## config.mk

```make
export PLATFORM = ihp-sg13g2
export DESIGN_NAME = boot_cmd_engine
export DESIGN_NICKNAME = d
export VERILOG_FILES = /design/src/rtl/boot_cmd_engine.sv
export SDC_FILE = /design/constraint.sdc
export NUM_CORES = 1
export LEC_CHECK = 0
export BUFFER_PORTS_ARGS = -buffer_cell sg13g2_buf_1
export CORE_MARGIN = 25
export CORE_UTILIZATION = 35
export DETAILED_ROUTE_END_ITERATION = 6
export PLACE_DENSITY = 0.59
export SLEW_MARGIN = 20
export SYNTH_ARGS = -nofsm -noshare
export SYNTH_HDL_FRONTEND = slang
export SYNTH_SLANG_ARGS = --single-unit
```

## constraint.sdc

```tcl
create_clock -name clk -period 4.4 [get_ports clk]
set_input_delay 1.1 -clock clk [delete_from_list [all_inputs] [get_ports clk]]
set_output_delay 1.1 -clock clk [all_outputs]
set_load 0.01 [all_outputs]
```

## src/rtl/boot_cmd_engine.sv

```systemverilog
`timescale 1ns/1ps
// boot_cmd_engine
// UART bootloader protocol engine. Assembles received bytes into 32-bit
// little-endian words and decodes command headers. A write command streams
// payload words into IMEM. A read command streams DMEM words back out as
// transmit bytes. boot_busy keeps the CPU core in reset while a command runs.
//
// Header word: bit31 = 1 write-IMEM / 0 read-DMEM, [30:16] word address,
// [15:0] word count (0 = no-op).
//
// Optional feature (macro BOOT_RX_TIMEOUT_EN): an inter-byte gap timeout in a
// partial header or in a write payload aborts to the header state and pulses
// cmd_err. Without the macro, cmd_err is tied low.
//
// Ports:
//   clk, rst                 clock, asynchronous active-high reset
//   rx_data, rx_valid        received byte, one-cycle strobe
//   tx_data, tx_valid        byte to transmit, held until tx_ready
//   tx_ready                 transmitter accepts when tx_valid && tx_ready
//   imem_we/addr/wdata       IMEM write port (one-cycle strobe)
//   dmem_re/addr, dmem_rdata DMEM read port (data one cycle after dmem_re)
//   boot_busy                high whenever a command is in progress
//   cmd_err                  one-cycle pulse on timeout abort
module boot_cmd_engine #(
  parameter int unsigned ADDR_W         = 15,
  parameter int unsigned LEN_W          = 16,
  parameter int unsigned TIMEOUT_CYCLES = 2_000_000
) (
  input  logic              clk,
  input  logic              rst,
  input  logic [7:0]        rx_data,
  input  logic              rx_valid,
  output logic [7:0]        tx_data,
  output logic              tx_valid,
  input  logic              tx_ready,
  output logic              imem_we,
  output logic [ADDR_W-1:0] imem_addr,
  output logic [31:0]       imem_wdata,
  output logic              dmem_re,
  output logic [ADDR_W-1:0] dmem_addr,
  input  logic [31:0]       dmem_rdata,
  output logic              boot_busy,
  output logic              cmd_err
);

  typedef enum logic [2:0] {
    HDR,
    WR_DATA,
    RD_REQ,
    RD_WAIT,
    RD_SEND
  } state_t;

  state_t            state;
  state_t            state_nx;
  logic [1:0]        bcnt;
  logic [23:0]       rx_word;
  logic [31:0]       full_word;
  logic [ADDR_W-1:0] addr;
  logic [LEN_W-1:0]  count;
  logic [31:0]       tx_sh;
  logic              rx_phase;
  logic              word_done;
  logic              last_word;
  logic              timeout;

  // Only the first three bytes are stored; the fourth is merged on the fly.
  assign full_word = {rx_data, rx_word};
  assign rx_phase  = (state == HDR) || (state == WR_DATA);
  assign word_done = rx_phase && rx_valid && (bcnt == 2'd3);
  assign last_word = (count == LEN_W'(1));

`ifdef BOOT_RX_TIMEOUT_EN
  localparam int unsigned GAP_W = $clog2(TIMEOUT_CYCLES + 1);

  logic [GAP_W-1:0] gap;
  logic             gap_active;

  assign gap_active = ((state == HDR) && (bcnt != 2'd0)) || (state == WR_DATA);
  assign timeout    = gap_active && !rx_valid && (gap == GAP_W'(TIMEOUT_CYCLES - 1));

  always_ff @(posedge clk or posedge rst) begin
    if (rst) begin
      gap     <= '0;
      cmd_err <= 1'b0;
    end else begin
      cmd_err <= timeout;
      if (!gap_active || rx_valid || timeout) begin
        gap <= '0;
      end else begin
        gap <= gap + GAP_W'(1);
      end
    end
  end
`else
  assign timeout = 1'b0;
  assign cmd_err = 1'b0;
`endif

  // State register
  always_ff @(posedge clk or posedge rst) begin
    if (rst) begin
      state <= HDR;
    end else begin
      state <= state_nx;
    end
  end

  // Next-state logic
  always_comb begin
    state_nx = state;
    if (timeout) begin
      state_nx = HDR;
    end else begin
      unique case (state)
        HDR: begin
          if (word_done && (full_word[LEN_W-1:0] != '0)) begin
            state_nx = full_word[31] ? WR_DATA : RD_REQ;
          end
        end
        WR_DATA: begin
          if (word_done && last_word) begin
            state_nx = HDR;
          end
        end
        RD_REQ:  state_nx = RD_WAIT;
        RD_WAIT: state_nx = RD_SEND;
        RD_SEND: begin
          if (tx_ready && (bcnt == 2'd3)) begin
            state_nx = last_word ? HDR : RD_REQ;
          end
        end
        default: state_nx = HDR;
      endcase
    end
  end

  // State-decoded outputs
  always_comb begin
    boot_busy = (state != HDR);
    dmem_re   = (state == RD_REQ);
    tx_valid  = (state == RD_SEND);
    tx_data   = (state == RD_SEND) ? tx_sh[7:0] : '0;
  end

  assign dmem_addr = addr;

  // Datapath: byte assembly, header latch, IMEM write register, TX shifter.
  // The byte counter is shared between RX assembly and TX byte sequencing;
  // RX bytes are ignored outside HDR/WR_DATA so the two never overlap.
  always_ff @(posedge clk or posedge rst) begin
    if (rst) begin
      bcnt       <= '0;
      rx_word    <= '0;
      addr       <= '0;
      count      <= '0;
      tx_sh      <= '0;
      imem_we    <= 1'b0;
      imem_addr  <= '0;
      imem_wdata <= '0;
    end else begin
      imem_we <= 1'b0;
      if (timeout) begin
        bcnt    <= '0;
        rx_word <= '0;
      end else begin
        unique case (state)
          HDR, WR_DATA: begin
            if (rx_valid) begin
              bcnt <= bcnt + 2'd1;
              unique case (bcnt)
                2'd0:    rx_word[7:0]   <= rx_data;
                2'd1:    rx_word[15:8]  <= rx_data;
                2'd2:    rx_word[23:16] <= rx_data;
                default: rx_word        <= '0;
              endcase
              if (bcnt == 2'd3) begin
                if (state == HDR) begin
                  addr  <= full_word[16 +: ADDR_W];
                  count <= full_word[LEN_W-1:0];
                end else begin
                  imem_we    <= 1'b1;
                  imem_addr  <= addr;
                  imem_wdata <= full_word;
                  addr       <= addr + ADDR_W'(1);
                  count      <= count - LEN_W'(1);
                end
              end
            end
          end
          RD_WAIT: tx_sh <= dmem_rdata;
          RD_SEND: begin
            if (tx_ready) begin
              tx_sh <= {8'h00, tx_sh[31:8]};
              bcnt  <= bcnt + 2'd1;
              if (bcnt == 2'd3) begin
                addr  <= addr + ADDR_W'(1);
                count <= count - LEN_W'(1);
              end
            end
          end
          default: ;
        endcase
      end
    end
  end

endmodule
```

### After elaboration in Yosys (flattened, before gate mapping)

Cells that the tools add are included.

| storage, ports and cells | value |
|---|---|
| memory bits (writable) | 0 |
| bits in read-only memories | 0 |
| word-level logic and storage cells | 88 |
| latch bits | 0 |
| input bits | 44 |
| register bits after elaboration | 140 |
| memories kept | 0 |
| output and inout port bits | 75 |

| cells by class | value |
|---|---|
| multiply operators | 0 |
| add/subtract/negate cells | 3 |
| $lt $le $gt $ge | 0 |
| divide/modulo/power cells | 0 |
| bitwise operators | 4 |
| reduce and logical (&&, ||, !) cells | 24 |
| shift-type cells | 0 |
| equality and inequality tests | 15 |
| multiplexer cells | 31 |

Operator list:

| kind | number |
|---|---|
| 16-bit two-way mux | 5 |
| 15-bit two-way mux | 5 |
| 32-bit one-hot mux with 2 select lines | 1 |
| 8-bit one-hot mux with 2 select lines | 3 |
| 32-bit two-way mux | 1 |
| 16-bit one-hot mux with 2 select lines | 1 |
| 15-bit one-hot mux with 2 select lines | 1 |
| 16-bit by 1-bit equality test with 1-bit output (second input constant) | 1 |
| 16-bit nonzero test | 1 |
| 16-bit by 1-bit subtractor with 16-bit output (second input constant) | 1 |
| 15-bit by 1-bit adder with 15-bit output (second input constant) | 1 |
| 3-bit one-hot mux with 5 select lines | 1 |
| 3-bit AND reduction | 5 |
| 2-bit by 1-bit inequality test with 1-bit output (second input constant) | 5 |
| 3-bit two-way mux | 3 |
| 2-bit two-way mux | 4 |
| 8-bit two-way mux | 1 |
| 2-bit OR reduction | 4 |
| 3-bit by 2-bit equality test with 1-bit output (second input constant) | 2 |
| 1-bit logical AND | 5 |
| 5-bit AND reduction | 1 |
| 2-bit equality test (second input constant) | 2 |
| 1-bit two-way mux | 4 |
| 2-bit inequality test (second input constant) | 2 |
| other kinds (13) | 17 |

### Depth between registers and ports, before layout

Gate-level depths: netlist of run 1.

| depth | value |
|---|---|
| depth in word-level cells | 7 |
| gate-level depth with buffers | 9 |

### Worst setup path after synthesis of run 1

No wires, ideal clock.

| timing | value |
|---|---|
| path type | reg2out |
| from | register state[2] |
| to | output tx_data[0] |
| data arrival time | 0.909 ns |
| slack | 2.391 ns |
| data required time | 3.300 ns |
| cell stages (with the launch flop) | 8 |
| path buffers | 4 |
| cells stage by stage | dfrbpq_1 buf_4 inv_1 nor3_1 buf_4 buf_8 buf_2 and2_1 |

| between the ends | value |
|---|---|
| word-level cells in the longest chain between the ends | 2 |

Ends and longest elaborated chain:

| element | line | RTL |
|---|---|---|
| start, declared | 54 | `state_t state;` |
| start signal, assigned | 105 | `state <= state_nx;` |
| 3-bit equality test | - |  |
| net tx_valid | 34 | `output logic tx_valid,` |
| 8-bit two-way mux | 143 | `tx_data = (state == RD_SEND) ? tx_sh[7:0] : '0;` |
| end, declared | 33 | `output logic [7:0] tx_data,` |

The timed path passes the listed nets, and every way through them passes these cells.

### Final worst setup path of run 1

| timing | value |
|---|---|
| from | register state[2] |
| to | output tx_data[1] |

| between the ends | value |
|---|---|
| word-level cells in the longest chain between the ends | 2 |

Ends and longest elaborated chain:

| element | line |
|---|---|
| 3-bit equality test | 143 |
| 8-bit two-way mux | 143 |

Every way passes these cells.

==> results.md, run 1 <==
- After detailed routing, the average wire length per cell comes to 31.04 um.
- The most common cell type on the critical path is sg13g2_buf_1.
- The total global-route track usage is 0.06010.
- Input and output buffers added on the ports amount to 117.
- Buffers inserted during clock tree synthesis total 49.
- The worst hold path belongs to the class register to register.
- After detailed routing, the total wire length is between 20000 and 30000 um.
- The longest clock path from root to sink contains 3 buffers.
- In the layout the commonest cells are 187 x sg13g2_buf_1, 140 x sg13g2_dfrbpq_1, 92 x sg13g2_mux2_1.
- The via density per instance is 6.239.
- TritonCTS built the clock tree.
- During I/O placement, the number of pins put on the boundary was 119.
- The signal on the critical path passes through inv_1 > nor3_1 > buf_1 > and2_1 > buf_1.
- Setup repair after global routing left no endpoint under its margin.
- For this design the static power due to leakage is 1345 nW.
- The detailed router finished its first iteration with 218 violations.
- The first global-routing pass estimated ~39000 um of wire.
- The initial antenna violation count is 0.
- Post-CTS timing repair inserted 0 buffers for setup.
- The first TritonRoute pass finished after 4 iterations.
- The most common cell after layout, fill and taps aside is sg13g2_buf_1.
- The finished cells cover 14640 um2.
- The worst-margin pin slew is approximately 0.39 ns.
- In this run the cell area of the synthesized design comes to 12360 um2.
- CTS placed an instance of sg13g2_buf_8 at the clock tree root.
- The count of fill cells added during filler insertion is 2094.
- Subtracting the final worst setup slack from the clock period gives 2.451 ns.
- The count of nets left with antenna violations once routing finished came out at 0.
- The via count of the first global-routing pass is 5498.
- The pin count of the biggest net entering global routing is 17.
- The worst-case IR drop observed on VDD is approximately 6000 uV.
- The global placer's final weighted congestion is 0.5030.
- The floorplan step defined a die boundary enclosing 56610 um2.
- The row count is 49.
- For this design the ratio of total power to cell area is between 300 and 400 nW/um2.
- For this floorplan the total number of well-tap instances is 0.
- The total core area is about 35000 um2.
- The total of hold buffers inserted after clock tree synthesis is 0.
- The netlist uses 34 different library cells.
- The die is 237.9 um wide.
- The final reports fail on max-fanout violations.
- The number of nets in the synthesized netlist is 680.
- Data on the critical path arrives at its endpoint at ~1.4 ns.
- After synthesis the netlist holds a flip-flop and latch count of 140.
- The number of slew-limit violations in the final report was 0.
- The critical path launch point type is a register.
- CTS built an H-tree with a depth of 5.
- In the final layout, the share of cells above drive strength 1 is 0.06980.
- A synthesized cell averages 19.43 um2.
- Synthesis handed over a netlist of ~640 instances.
- The number of warnings reported in the yosys synthesis log is 1.
- The clock drives 140 sinks.
- The overall die height is approximately 240 um.
- The dominant cell type by area after synthesis is sg13g2_dfrbpq_1.
- The delay of the slowest cell on the worst path is 0.29 ns.
- The synthesis-to-finish area growth is 18.45%.
- The worst-case clock skew is 0.01140 ns.
- The DRC violation count after routing is 0.
- The post-place instance area is 13070 um2.
- The half-perimeter wire length after placement is ~20000 um.
- The initial utilization of the core area, before any placement, comes to 0.3565.
- The internal reg-to-reg setup slack is 2.60 ns.
- For this design, the slowest cell found on the critical path is sg13g2_nor3_1.
- After synthesis, the cell types taking the most area are sg13g2_dfrbpq_1 55%, sg13g2_mux2_1 14%, sg13g2_o21ai_1 5.0%, sg13g2_nand2_1 3.2%, sg13g2_a22oi_1 2.7%.
- The worst pin sits at a relative slew slack of 0.8443.
- The flow ran to the end, but the final reports show violations.
- Setup violations remaining at the end of the flow were counted as 0.
- The tool flagged a number of max-cap violations equal to 0.
- The critical path start-end classification is register to output pin.
- The endpoint type of the worst setup path is an output pin.
- The total congestion overflow is 0.
- Dividing the final minimum period by the clock period gives 0.5570.
- The repair_antennas step left the layout with diodes totalling 0.
- In this run the worst path has a maximum fanout of 8.
- The number of max-fanout violations in the final report came to 1.
- For this run, the top clock speed supported by timing is 408.0 MHz.
- The proportion of netlist area held by the largest area contributor is 0.5550.
- The overall via count from detail_route is 5185.
- The number of resized instances in the post-cts repair step is 0.
- Clock-pin slew was measured on the worst setup and hold paths at 0.03 ns.
- At the later pin of the worst-skew pair, clock insertion delay measures 0.37 ns.
- The sum of negative setup slack is 0 ns.
- The worst endpoint required time is 3.30 ns.
- After the last flow step, the layout net total stands at 865.
- The share of the yosys chip area belonging to registers is 0.5550.
- The final number of hold-violating endpoints was 0.
==> metrics by stage <==
step | hold WS (ns) | worst slack (ns) | total power [mW] | instances | utilization
global route | 0.3012 | 1.750 | 6.077 | 831 | 0.4222
detailed placement | 0.2756 | 1.895 | 4.245 | 770 | 0.3770
finish | 0.2792 | 1.949 | 5.759 | 831 | 0.4222
CTS | 0.2828 | 1.843 | 5.806 | 831 | 0.4222
floorplan | 0.2694 | 0.7029 | 3.846 | 636 | -
global placement | 0.2756 | 1.949 | 4.241 | 770 | 0.3770
==> area by class of cell <==
cell class | instances | area (um2) | area share
timing repair buffer | 188 | 1366 | 0.09332
multi-input combinational | 420 | 4725 | 0.3227
tie | 1 | 7.258 | 0.0004957
sequential | 140 | 6858 | 0.4685
inverter | 21 | 114.3 | 0.007808
clock buffer | 49 | 1504 | 0.1027
clock inverter | 12 | 65.32 | 0.004462
==> where the power goes <==
| group | switching (mW) | total [mW] | internal (mW) |
|---|---|---|---|
| logic | 0.764 | 1.39 | 0.627 |
| clock network | 0.461 | 1.55 | 1.08 |
| registers | 0.309 | 2.82 | 2.51 |
| total | 1.53 | 5.76 | 4.22 |
==> Yosys cell counts, drive strengths merged <==
library cell  number
a21o              12
a21oi             32
a221oi             1
a22oi             31
and2              17
and3               4
and4               5
buf               54
dfrbpq           140
inv               21
mux2              92
nand2             56
nand2b            14
nand3             18
nand3b             2
nand4             13
nor2              30
nor2b              5
nor3              10
nor4               5
o21ai             68
or2                2
or4                1
tielo              1
xnor2              2
==> worst max-delay path, delay by kind of cell, from the launching register on <==
family / cells / cell delay [ns]
and+or+nand+nor: 2 / 0.40
DFF: 1 / 0.24
buffers and inverters: 3 / 0.34
==> sequential cells by signal, indices dropped and copies added, names as in the netlist <==
signal / flops
bcnt: 2
count: 16
dmem_addr: 15
imem_addr: 15
imem_wdata: 32
imem_we: 1
rx_word: 24
state: 3
tx_sh: 32
==> cell families (layout without fill, tap and decap cells) <==
group,after synthesis,after routing,share of synthesized area
compound gates,144,144,0.1152
xor+xnor,2,2,0.002349
flops,140,140,0.5550
mux,92,92,0.1351
other cells,1,1,0.0005873
simple gates,182,182,0.1296
buf+inv,75,270,0.06225
==> per-layer routing <==
| metal | track usage | share of wire | wire length, um | up-vias |
|---|---|---|---|---|
| Metal1 | - | - | - | 2736 |
| Metal4 | 0 | 0.015 | 394 | 0 |
| Metal5 | 0 | 0 | 0 | - |
| Metal3 | 0.1045 | 0.48 | 12350 | 70 |
| Metal2 | 0.1392 | 0.51 | 13050 | 2379 |
==> path summary, 6_finish.rpt <==
check	end	from	depth (start not counted)
min in group asynchronous	imem_addr[14]	rst	2
setup / recovery	tx_data[1]	state[2]	5
hold reg to reg	imem_addr[4]	imem_addr[4]	2
setup reg to reg	dmem_addr[2]	state[1]	8
max in group asynchronous	imem_wdata[1]	rst	7
hold / removal	imem_addr[4]	imem_addr[4]	2
(Power assumes the default switching activity.)
==> run 2: changes to the inputs <==
--- a/config.mk
+++ b/config.mk
@@ -9,7 +9,7 @@
 export CORE_MARGIN = 25
 export CORE_UTILIZATION = 35
 export DETAILED_ROUTE_END_ITERATION = 6
-export PLACE_DENSITY = 0.59
+export PLACE_DENSITY = 0.61
 export SLEW_MARGIN = 20
 export SYNTH_ARGS = -nofsm -noshare
 export SYNTH_HDL_FRONTEND = slang
==> constraint.sdc (replaced) <==
create_clock -name clk -period 2.1 [get_ports clk]
set_input_delay 0.525 -clock clk [delete_from_list [all_inputs] [get_ports clk]]
set_output_delay 0.525 -clock clk [all_outputs]
set_load 0.01 [all_outputs]
==> results.md, run 2 (same netlist as run 1, synthesis figures left out) <==
- The fraction of final layout cells sized beyond drive strength 1 is 0.08057 (+0.01077).
- The minimum period implied by the final worst setup slack is 1.783 ns.
- The number of resized instances in the post-cts repair step was 0 (unchanged).
- The worst endpoint data arrival time came to 1.26 ns (-0.09 ns).
- The half-perimeter wire length after placement is 19900 um (-0.19%).
- The worst setup path is launched from a register.
- TritonCTS built the clock tree.
- The number of I/O port buffers is 117 (unchanged).
- The overall die height is 237.9 um (unchanged).
- The DRC violation count after routing came to 0 (unchanged).
- The count of fill cells added during filler insertion came to 2094 (unchanged).
- The via density per instance was 6.230 (-0.15%).
- The via count of the first global-routing pass is 5615 (+2.1%).
- The final total power is 12.14 mW (+110%).
- The number of antenna-violating nets in the routed design is 0 (unchanged).
- The clock net sink count is 140 (unchanged).
- The number of levels the H-tree was split into is 5 (unchanged).
- The overall via count from detail_route came to 5258 (+1.4%).
- The detailed-route wire length was 26300 um (+2.0%).
- The maximum fanout encountered on the critical timing path came to 8 (unchanged).
- The number of slew-limit violations in the final report is 0 (unchanged).
- The number of max-cap violations is 0 (unchanged).
- The global placer's final weighted congestion came to 0.5014 (-0.32%).
- The fraction of power consumed by combinational cells is 0.245 (+0.004).
- The tightest min-delay check is of the register to register type.
- The inserted tap cell count is 0 (unchanged).
- The count of TritonRoute iterations in the first routing pass was 4 (unchanged).
- The total of hold buffers inserted after clock tree synthesis is 0 (unchanged).
- The relative slew slack came to 0.8330 (-0.01128).
- The area of the die is 56610 um2 (unchanged).
- The worst endpoint required time was 1.57 ns (-1.73 ns).
- The number of nets in the layout is 878 (+1.5%).
- The sum of negative setup slack is 0 ns (unchanged).
- The final clock period utilization by the worst path is 0.8492.
- The synthesis-to-finish area growth is 19.57%.
- The number of buffers added by the clock tree synthesis step came to 49 (unchanged).
- The die boundary width is 237.9 um (unchanged).
- The internal power summed over all cells came to 8.882 mW (+110%).
- The total global-route track usage is 0.06114 (+0.001034).
- The final reports fail on max-fanout violations.
- The global-route wire length before repair is 40020 um (+2.4%).
- The leakage power of the design is 1334 nW (-0.77%).
- The power density over the cells is 821.2 nW/um2 (+110%).
- The starting density of the core came to 0.3565 (unchanged).
- The sequential fraction of design power is 0.486 (-0.004).
- For this run, the top clock speed supported by timing is between 500 and 600 MHz.
- The worst-margin pin slew was 0.4187 ns (+0.02829 ns).
- The antenna diode count came to 0 (unchanged).
- The endpoint type of the worst setup path is an output pin.
- The worst vdd rail ir drop is 8162 uV (+38%).
- The smallest hold slack came to 0.2842 ns (+0.004996 ns).
- Leaving out fill and tap cells, the most frequent cells in the layout are 192 x sg13g2_buf_1, 140 x sg13g2_dfrbpq_1, 92 x sg13g2_mux2_1.
- The internal reg-to-reg setup slack came to 0.60 ns (-2.00 ns).
- The power spent charging and discharging nets was 3.253 mW (+110%).
- The final number of hold-violating endpoints is 0 (unchanged).
- The total core area is 34670 um2 (unchanged).
- The row count came to 49 (unchanged).
- The post-place instance area is 13200 um2 (+1.0%).
- The flow ran to the end, but the final reports show violations.
- The clock insertion delay at the later pin of the skew report came to 0.37 ns (about the same).
- The post-CTS setup buffer count was 0 (unchanged).
- The switching power as a share of total power was 0.2680 (+0.001703).
- The buffer type at the clock tree root is sg13g2_buf_8.
- The number of max-fanout violations in the final report was 1 (unchanged).
- The number of primary I/O pins was 119 (unchanged).
- The worst-case clock skew was 0.007471 ns (-0.003928 ns).
- The total congestion overflow is 0 (unchanged).
- Setup repair after global routing left no endpoint under its margin.
- The critical path start-end classification is register to output pin.
- The maximum root-to-sink buffer count is 3 (unchanged).
- The clock slew at the register clock pins of the worst setup and hold paths is 0.03 ns (about the same).
- The initial antenna violation count is 0 (unchanged).
- The final core utilization is 0.4262 (+0.003977).
- The clock share of power is 0.269 (about the same).
- The iteration-0 DRC count of the detailed router is 281 (+29%).
- The largest registers in the layout are imem_wdata (32), tx_sh (32), rx_word (24).
- The setup violation total in the final timing report is 0 (unchanged).
- The pin count of the biggest net entering global routing is 17 (unchanged).
- The most common cell after layout, fill and taps aside is sg13g2_buf_1.
- The detailed-route wire length per cell is 31.17 um (+0.42%).
- The final instance area was 14780 um2 (+0.94%).
-- run 2: cell types whose count changed in the layout (fill, tap and decap cells not counted), sizes merged --
cell	delta
buf	+13
-- run 2: power by group through the flow --
stage	Combinational, mW	Clock (mW)	Sequential [mW]
after floorplan	2.27	0	5.77
after global placement	2.95	0	5.93
after detailed placement	2.97	0	5.94
after CTS	3.00	3.28	5.92
after global routing	3.33	3.43	6.03
final	2.97	3.26	5.90
-- run 2: worst paths after layout --
| kind | startpoint | end | depth (start not counted) |
|---|---|---|---|
| max reg2reg | state[1] | dmem_addr[5] | 8 |
| max | state[2] | tx_data[7] | 5 |
| max in group asynchronous | rst | imem_addr[8] | 5 |
| min reg2reg | imem_addr[2] | imem_addr[2] | 2 |
| min | imem_addr[2] | imem_addr[2] | 2 |
| min in group asynchronous | rst | imem_wdata[31] | 2 |
-- run 2: stage by stage --
step / cells / setup WS (ns)
floorplan: 636 / 0.1463
CTS: 844 / 0.08587
finish: 844 / 0.3166
global route: 844 / 0.1601
detailed placement: 783 / 0.4421
global placement: 783 / 0.4704
-- run 2: area by class of cell --
class                      count  area (um2)  share of cell area
sequential                   140        6858              0.4641
multi-input combinational    420        4732              0.3202
clock buffer                  49        1504              0.1018
timing repair buffer         201        1495              0.1012
inverter                      21       116.1            0.007858
clock inverter                12       65.32            0.004420
tie                            1       7.258           0.0004911
-- run 2: critical path, cell delays in order, from the launching register on --
cell and delay (ns):
sg13g2_dfrbpq_1 0.23, sg13g2_inv_1 0.06, sg13g2_nor3_2 0.22, sg13g2_buf_2 0.18, sg13g2_and2_1 0.10, sg13g2_buf_1 0.10
-- run 2: routing by layer --
layer / share of wire / vias up / track usage / wire length [um]
Metal5: 0 / - / 0 / 0
Metal4: 0.018 / 0 / 0 / 483
Metal3: 0.45 / 86 / 0.1006 / 11890
Metal2: 0.53 / 2409 / 0.1488 / 13930
Metal1: - / 2763 / - / -
==> run 3: changes to the inputs <==
==> constraint.sdc (replaced) <==
create_clock -name clk -period 1.45 [get_ports clk]
set_input_delay 0.3625 -clock clk [delete_from_list [all_inputs] [get_ports clk]]
set_output_delay 0.3625 -clock clk [all_outputs]
set_load 0.01 [all_outputs]
==> results.md, run 3 (same netlist as run 1, synthesis figures left out) <==
- The flow ran to the end, but the final reports show violations.
- The checks that failed: max-fanout violations, negative setup slack.
- The number of max-fanout violations in the final report is 1 (unchanged).
- The number of nets in the layout came to 910 (+3.6%).
- The delay of the slowest cell on the worst path came to 0.19 ns (-0.04 ns).
- The master of the slowest instance on the critical path is sg13g2_dfrbpq_2.
- The via count of the first global-routing pass is 5773 (+2.8%).
- The worst endpoint data arrival time is 1.13 ns (-0.13 ns).
- The library cells used most frequently in the layout, excluding fill and tap cells, are 193 x sg13g2_buf_1, 138 x sg13g2_dfrbpq_1, 92 x sg13g2_mux2_1.
- The kind of cell with the highest combined delay along the critical path is buffers and inverters.
- Of the available clock period, the critical path in the final layout requires 1.031.
- The smallest hold slack came to 0.1863 ns (-0.09791 ns).
- The worst vdd rail ir drop came to 17000 uV (+110%).
- The total congestion overflow is 0 (unchanged).
- The final total power was 17.93 mW (+48%).
- The total global-route track usage came to 0.06186 (+0.0007173).
- The iteration-0 DRC count of the detailed router is 237 (-16%).
- The die boundary width came to 237.9 um (unchanged).
- The total of hold buffers inserted after clock tree synthesis is 0 (unchanged).
- The synthesis-to-finish area growth is 23.31%.
- In the final layout, the registers with the most flip-flops are imem_wdata (32), tx_sh (32), rx_word (24).
- The number of levels the H-tree was split into is 5 (unchanged).
- The power density over the cells came to 1176 nW/um2 (+43%).
- The clock slew at the register clock pins of the worst setup and hold paths is 0.03 ns (about the same).
- The end of the worst register-to-register path is tx_sh[1].
- The cell count of the worst reg-to-reg path is 9 (+1).
- The leakage power of the design is 1316 nW (-1.4%).
- The row count is 49 (unchanged).
- The worst setup path is captured at an output pin.
- By instance count, the cell type seen most on the critical path is sg13g2_buf_8.
- The worst-case clock skew is 0.004700 ns (-0.002771 ns).
- The worst setup path is launched from a register.
- The count of TritonRoute iterations in the first routing pass is 4 (unchanged).
- The inserted tap cell count is 0 (unchanged).
- The number of I/O port buffers is 117 (unchanged).
- The area of the die was 56610 um2 (unchanged).
- The starting density of the core is 0.3565 (unchanged).
- The overall die height is 237.9 um (unchanged).
- The worst slack at placement came to 0.1122 ns (-0.3299 ns).
- The global-route wire length before repair is 40590 um (+1.4%).
- The pin count of the biggest net entering global routing came to 17 (unchanged).
- The Metal2 routed wirelength after detailed routing came to 13830 um (-0.70%).
- The routed length on Metal4 is 756 um (+57%).
- The number of buffers added by the clock tree synthesis step is 49 (unchanged).
- The final number of hold-violating endpoints is 0 (unchanged).
- The via density per instance is 6.174 (-0.90%).
- The global placer's final weighted congestion is 0.5011 (about the same).
- The maximum root-to-sink buffer count is 3 (unchanged).
- The fraction of final layout cells sized beyond drive strength 1 is 0.1187 (+0.03815).
- The number of cells traversed by the worst hold path is 3 (+1).
- The class of the tightest hold or removal check is input port to register.
- The detailed-route wire length is 26500 um (+0.73%).
- The smallest setup slack after layout is -0.04490 ns (-0.3615 ns).
- Setup repair after global routing could not meet its margin everywhere.
- The number of antenna-violating nets in the routed design is 0 (unchanged).
- The total core area is 34670 um2 (unchanged).
- TritonCTS built the clock tree.
- The maximum fanout encountered on the critical timing path is 8 (unchanged).
- The number of max-cap violations is 0 (unchanged).
- The path with the worst hold slack has its endpoint at tx_sh[24].
- The worst endpoint required time was 1.09 ns (-0.48 ns).
- The number of slew-limit violations in the final report is 0 (unchanged).
- The overall via count from detail_route is 5408 (+2.9%).
- The worst hold path startpoint is dmem_rdata[24].
- The antenna diode count is 0 (unchanged).
- The worst-margin pin slew is 0.3874 ns (-0.03129 ns).
- The beginning of the worst register-to-register path is state[0].
- The total buffers and inverters traversed by the critical path is 4 (+1).
- The most common cell after layout, fill and taps aside is sg13g2_buf_1.
- The half-perimeter wire length after placement is 20390 um (+2.5%).
- The critical path is of the register to output pin type.
- The number of primary I/O pins was 119 (unchanged).
- Counting I/O delays and the setup requirement, the final critical path takes 1.495 ns.
- The detailed-route wire length per cell was 30.25 um (-2.9%).
- The initial antenna violation count is 0 (unchanged).
- The clock insertion delay at the later pin of the skew report is 0.37 ns (about the same).
- The tree is rooted in a sg13g2_buf_8.
- The Metal3 wirelength from detailed routing is 11890 um (about the same).
- For this run, the top clock speed supported by timing is 668.9 MHz.
- The relative slew slack was 0.8455 (+0.01248).
- The clock net sink count is 140 (unchanged).
- The setup violation total in the final timing report is 7 (+7).
- The internal reg-to-reg setup slack came to 0.06 ns (-0.54 ns).
- The DRC violation count after routing was 0 (unchanged).
- The signal on the critical path passes through buf_8 > nor3_2 > buf_8 > buf_16 > and2_1 > buf_2.
[run 3: cell type report]
cell class | instances | area (um2)
clock buffers | 49 | 1504
clock inverters | 12 | 65.32
fillers | 2072 | 19430
inverters | 21 | 121.6
multi-input cells | 420 | 4739
flip-flops and latches | 140 | 6862
tie cells | 1 | 7.258
repair buffers | 233 | 1941
[run 3: tightest hold or removal path, delay by kind of cell]
| family | cells | cell delay (ns) |
|---|---|---|
| AOI/OAI and AO/OA | 1 | 0.07 |
| buffers and inverters | 2 | 0.08 |
[run 3: report_power, final]
| group | internal, mW | switching [mW] |
|---|---|---|
| Combinational | 2.25 | 2.46 |
| Clock | 3.29 | 1.40 |
| Sequential | 7.63 | 0.894 |
[run 3: how the worst max path moves through the flow]
| stage | depth (start not counted) | slack (ns) | end | startpoint |
|---|---|---|---|---|
| after floorplan | 7 | 0.18 | tx_data[0] | state[2] |
| after global placement | 7 | 0.12 | dmem_addr[3] | tx_ready |
| after detailed placement | 6 | 0.11 | tx_sh[1] | state[1] |
| after CTS | 6 | -0.05 | tx_data[6] | state[1] |
| after global routing | 6 | -0.11 | tx_data[5] | state[0] |
| final | 6 | -0.04 | tx_data[7] | state[0] |
[run 3: repair_timing]
action                                 CTS  global route
endpoints found under the hold margin    0             0
gates resized for setup                 19             5
setup buffers                            7             6
setup endpoints to repair               11            24
pin swaps                                1             1
[run 3: layer usage]
metal | share of wire | track usage | vias up
Metal5 | 0.00049 | 0 | -
Metal4 | 0.029 | 0.001282 | 2
Metal3 | 0.45 | 0.1030 | 96
Metal2 | 0.52 | 0.1477 | 2494
Metal1 | - | - | 2816
[run 3: per-stage QoR]
step                cells  instance area, um2  setup TNS (ns)  utilization
finish                876               15240         -0.2454       0.4396
global route          876               15240         -0.9425       0.4396
CTS                   870               15180         -0.3466       0.4378
detailed placement    802               13460               0       0.3883
global placement      802               13460               0       0.3883
floorplan             636               12370               0            -
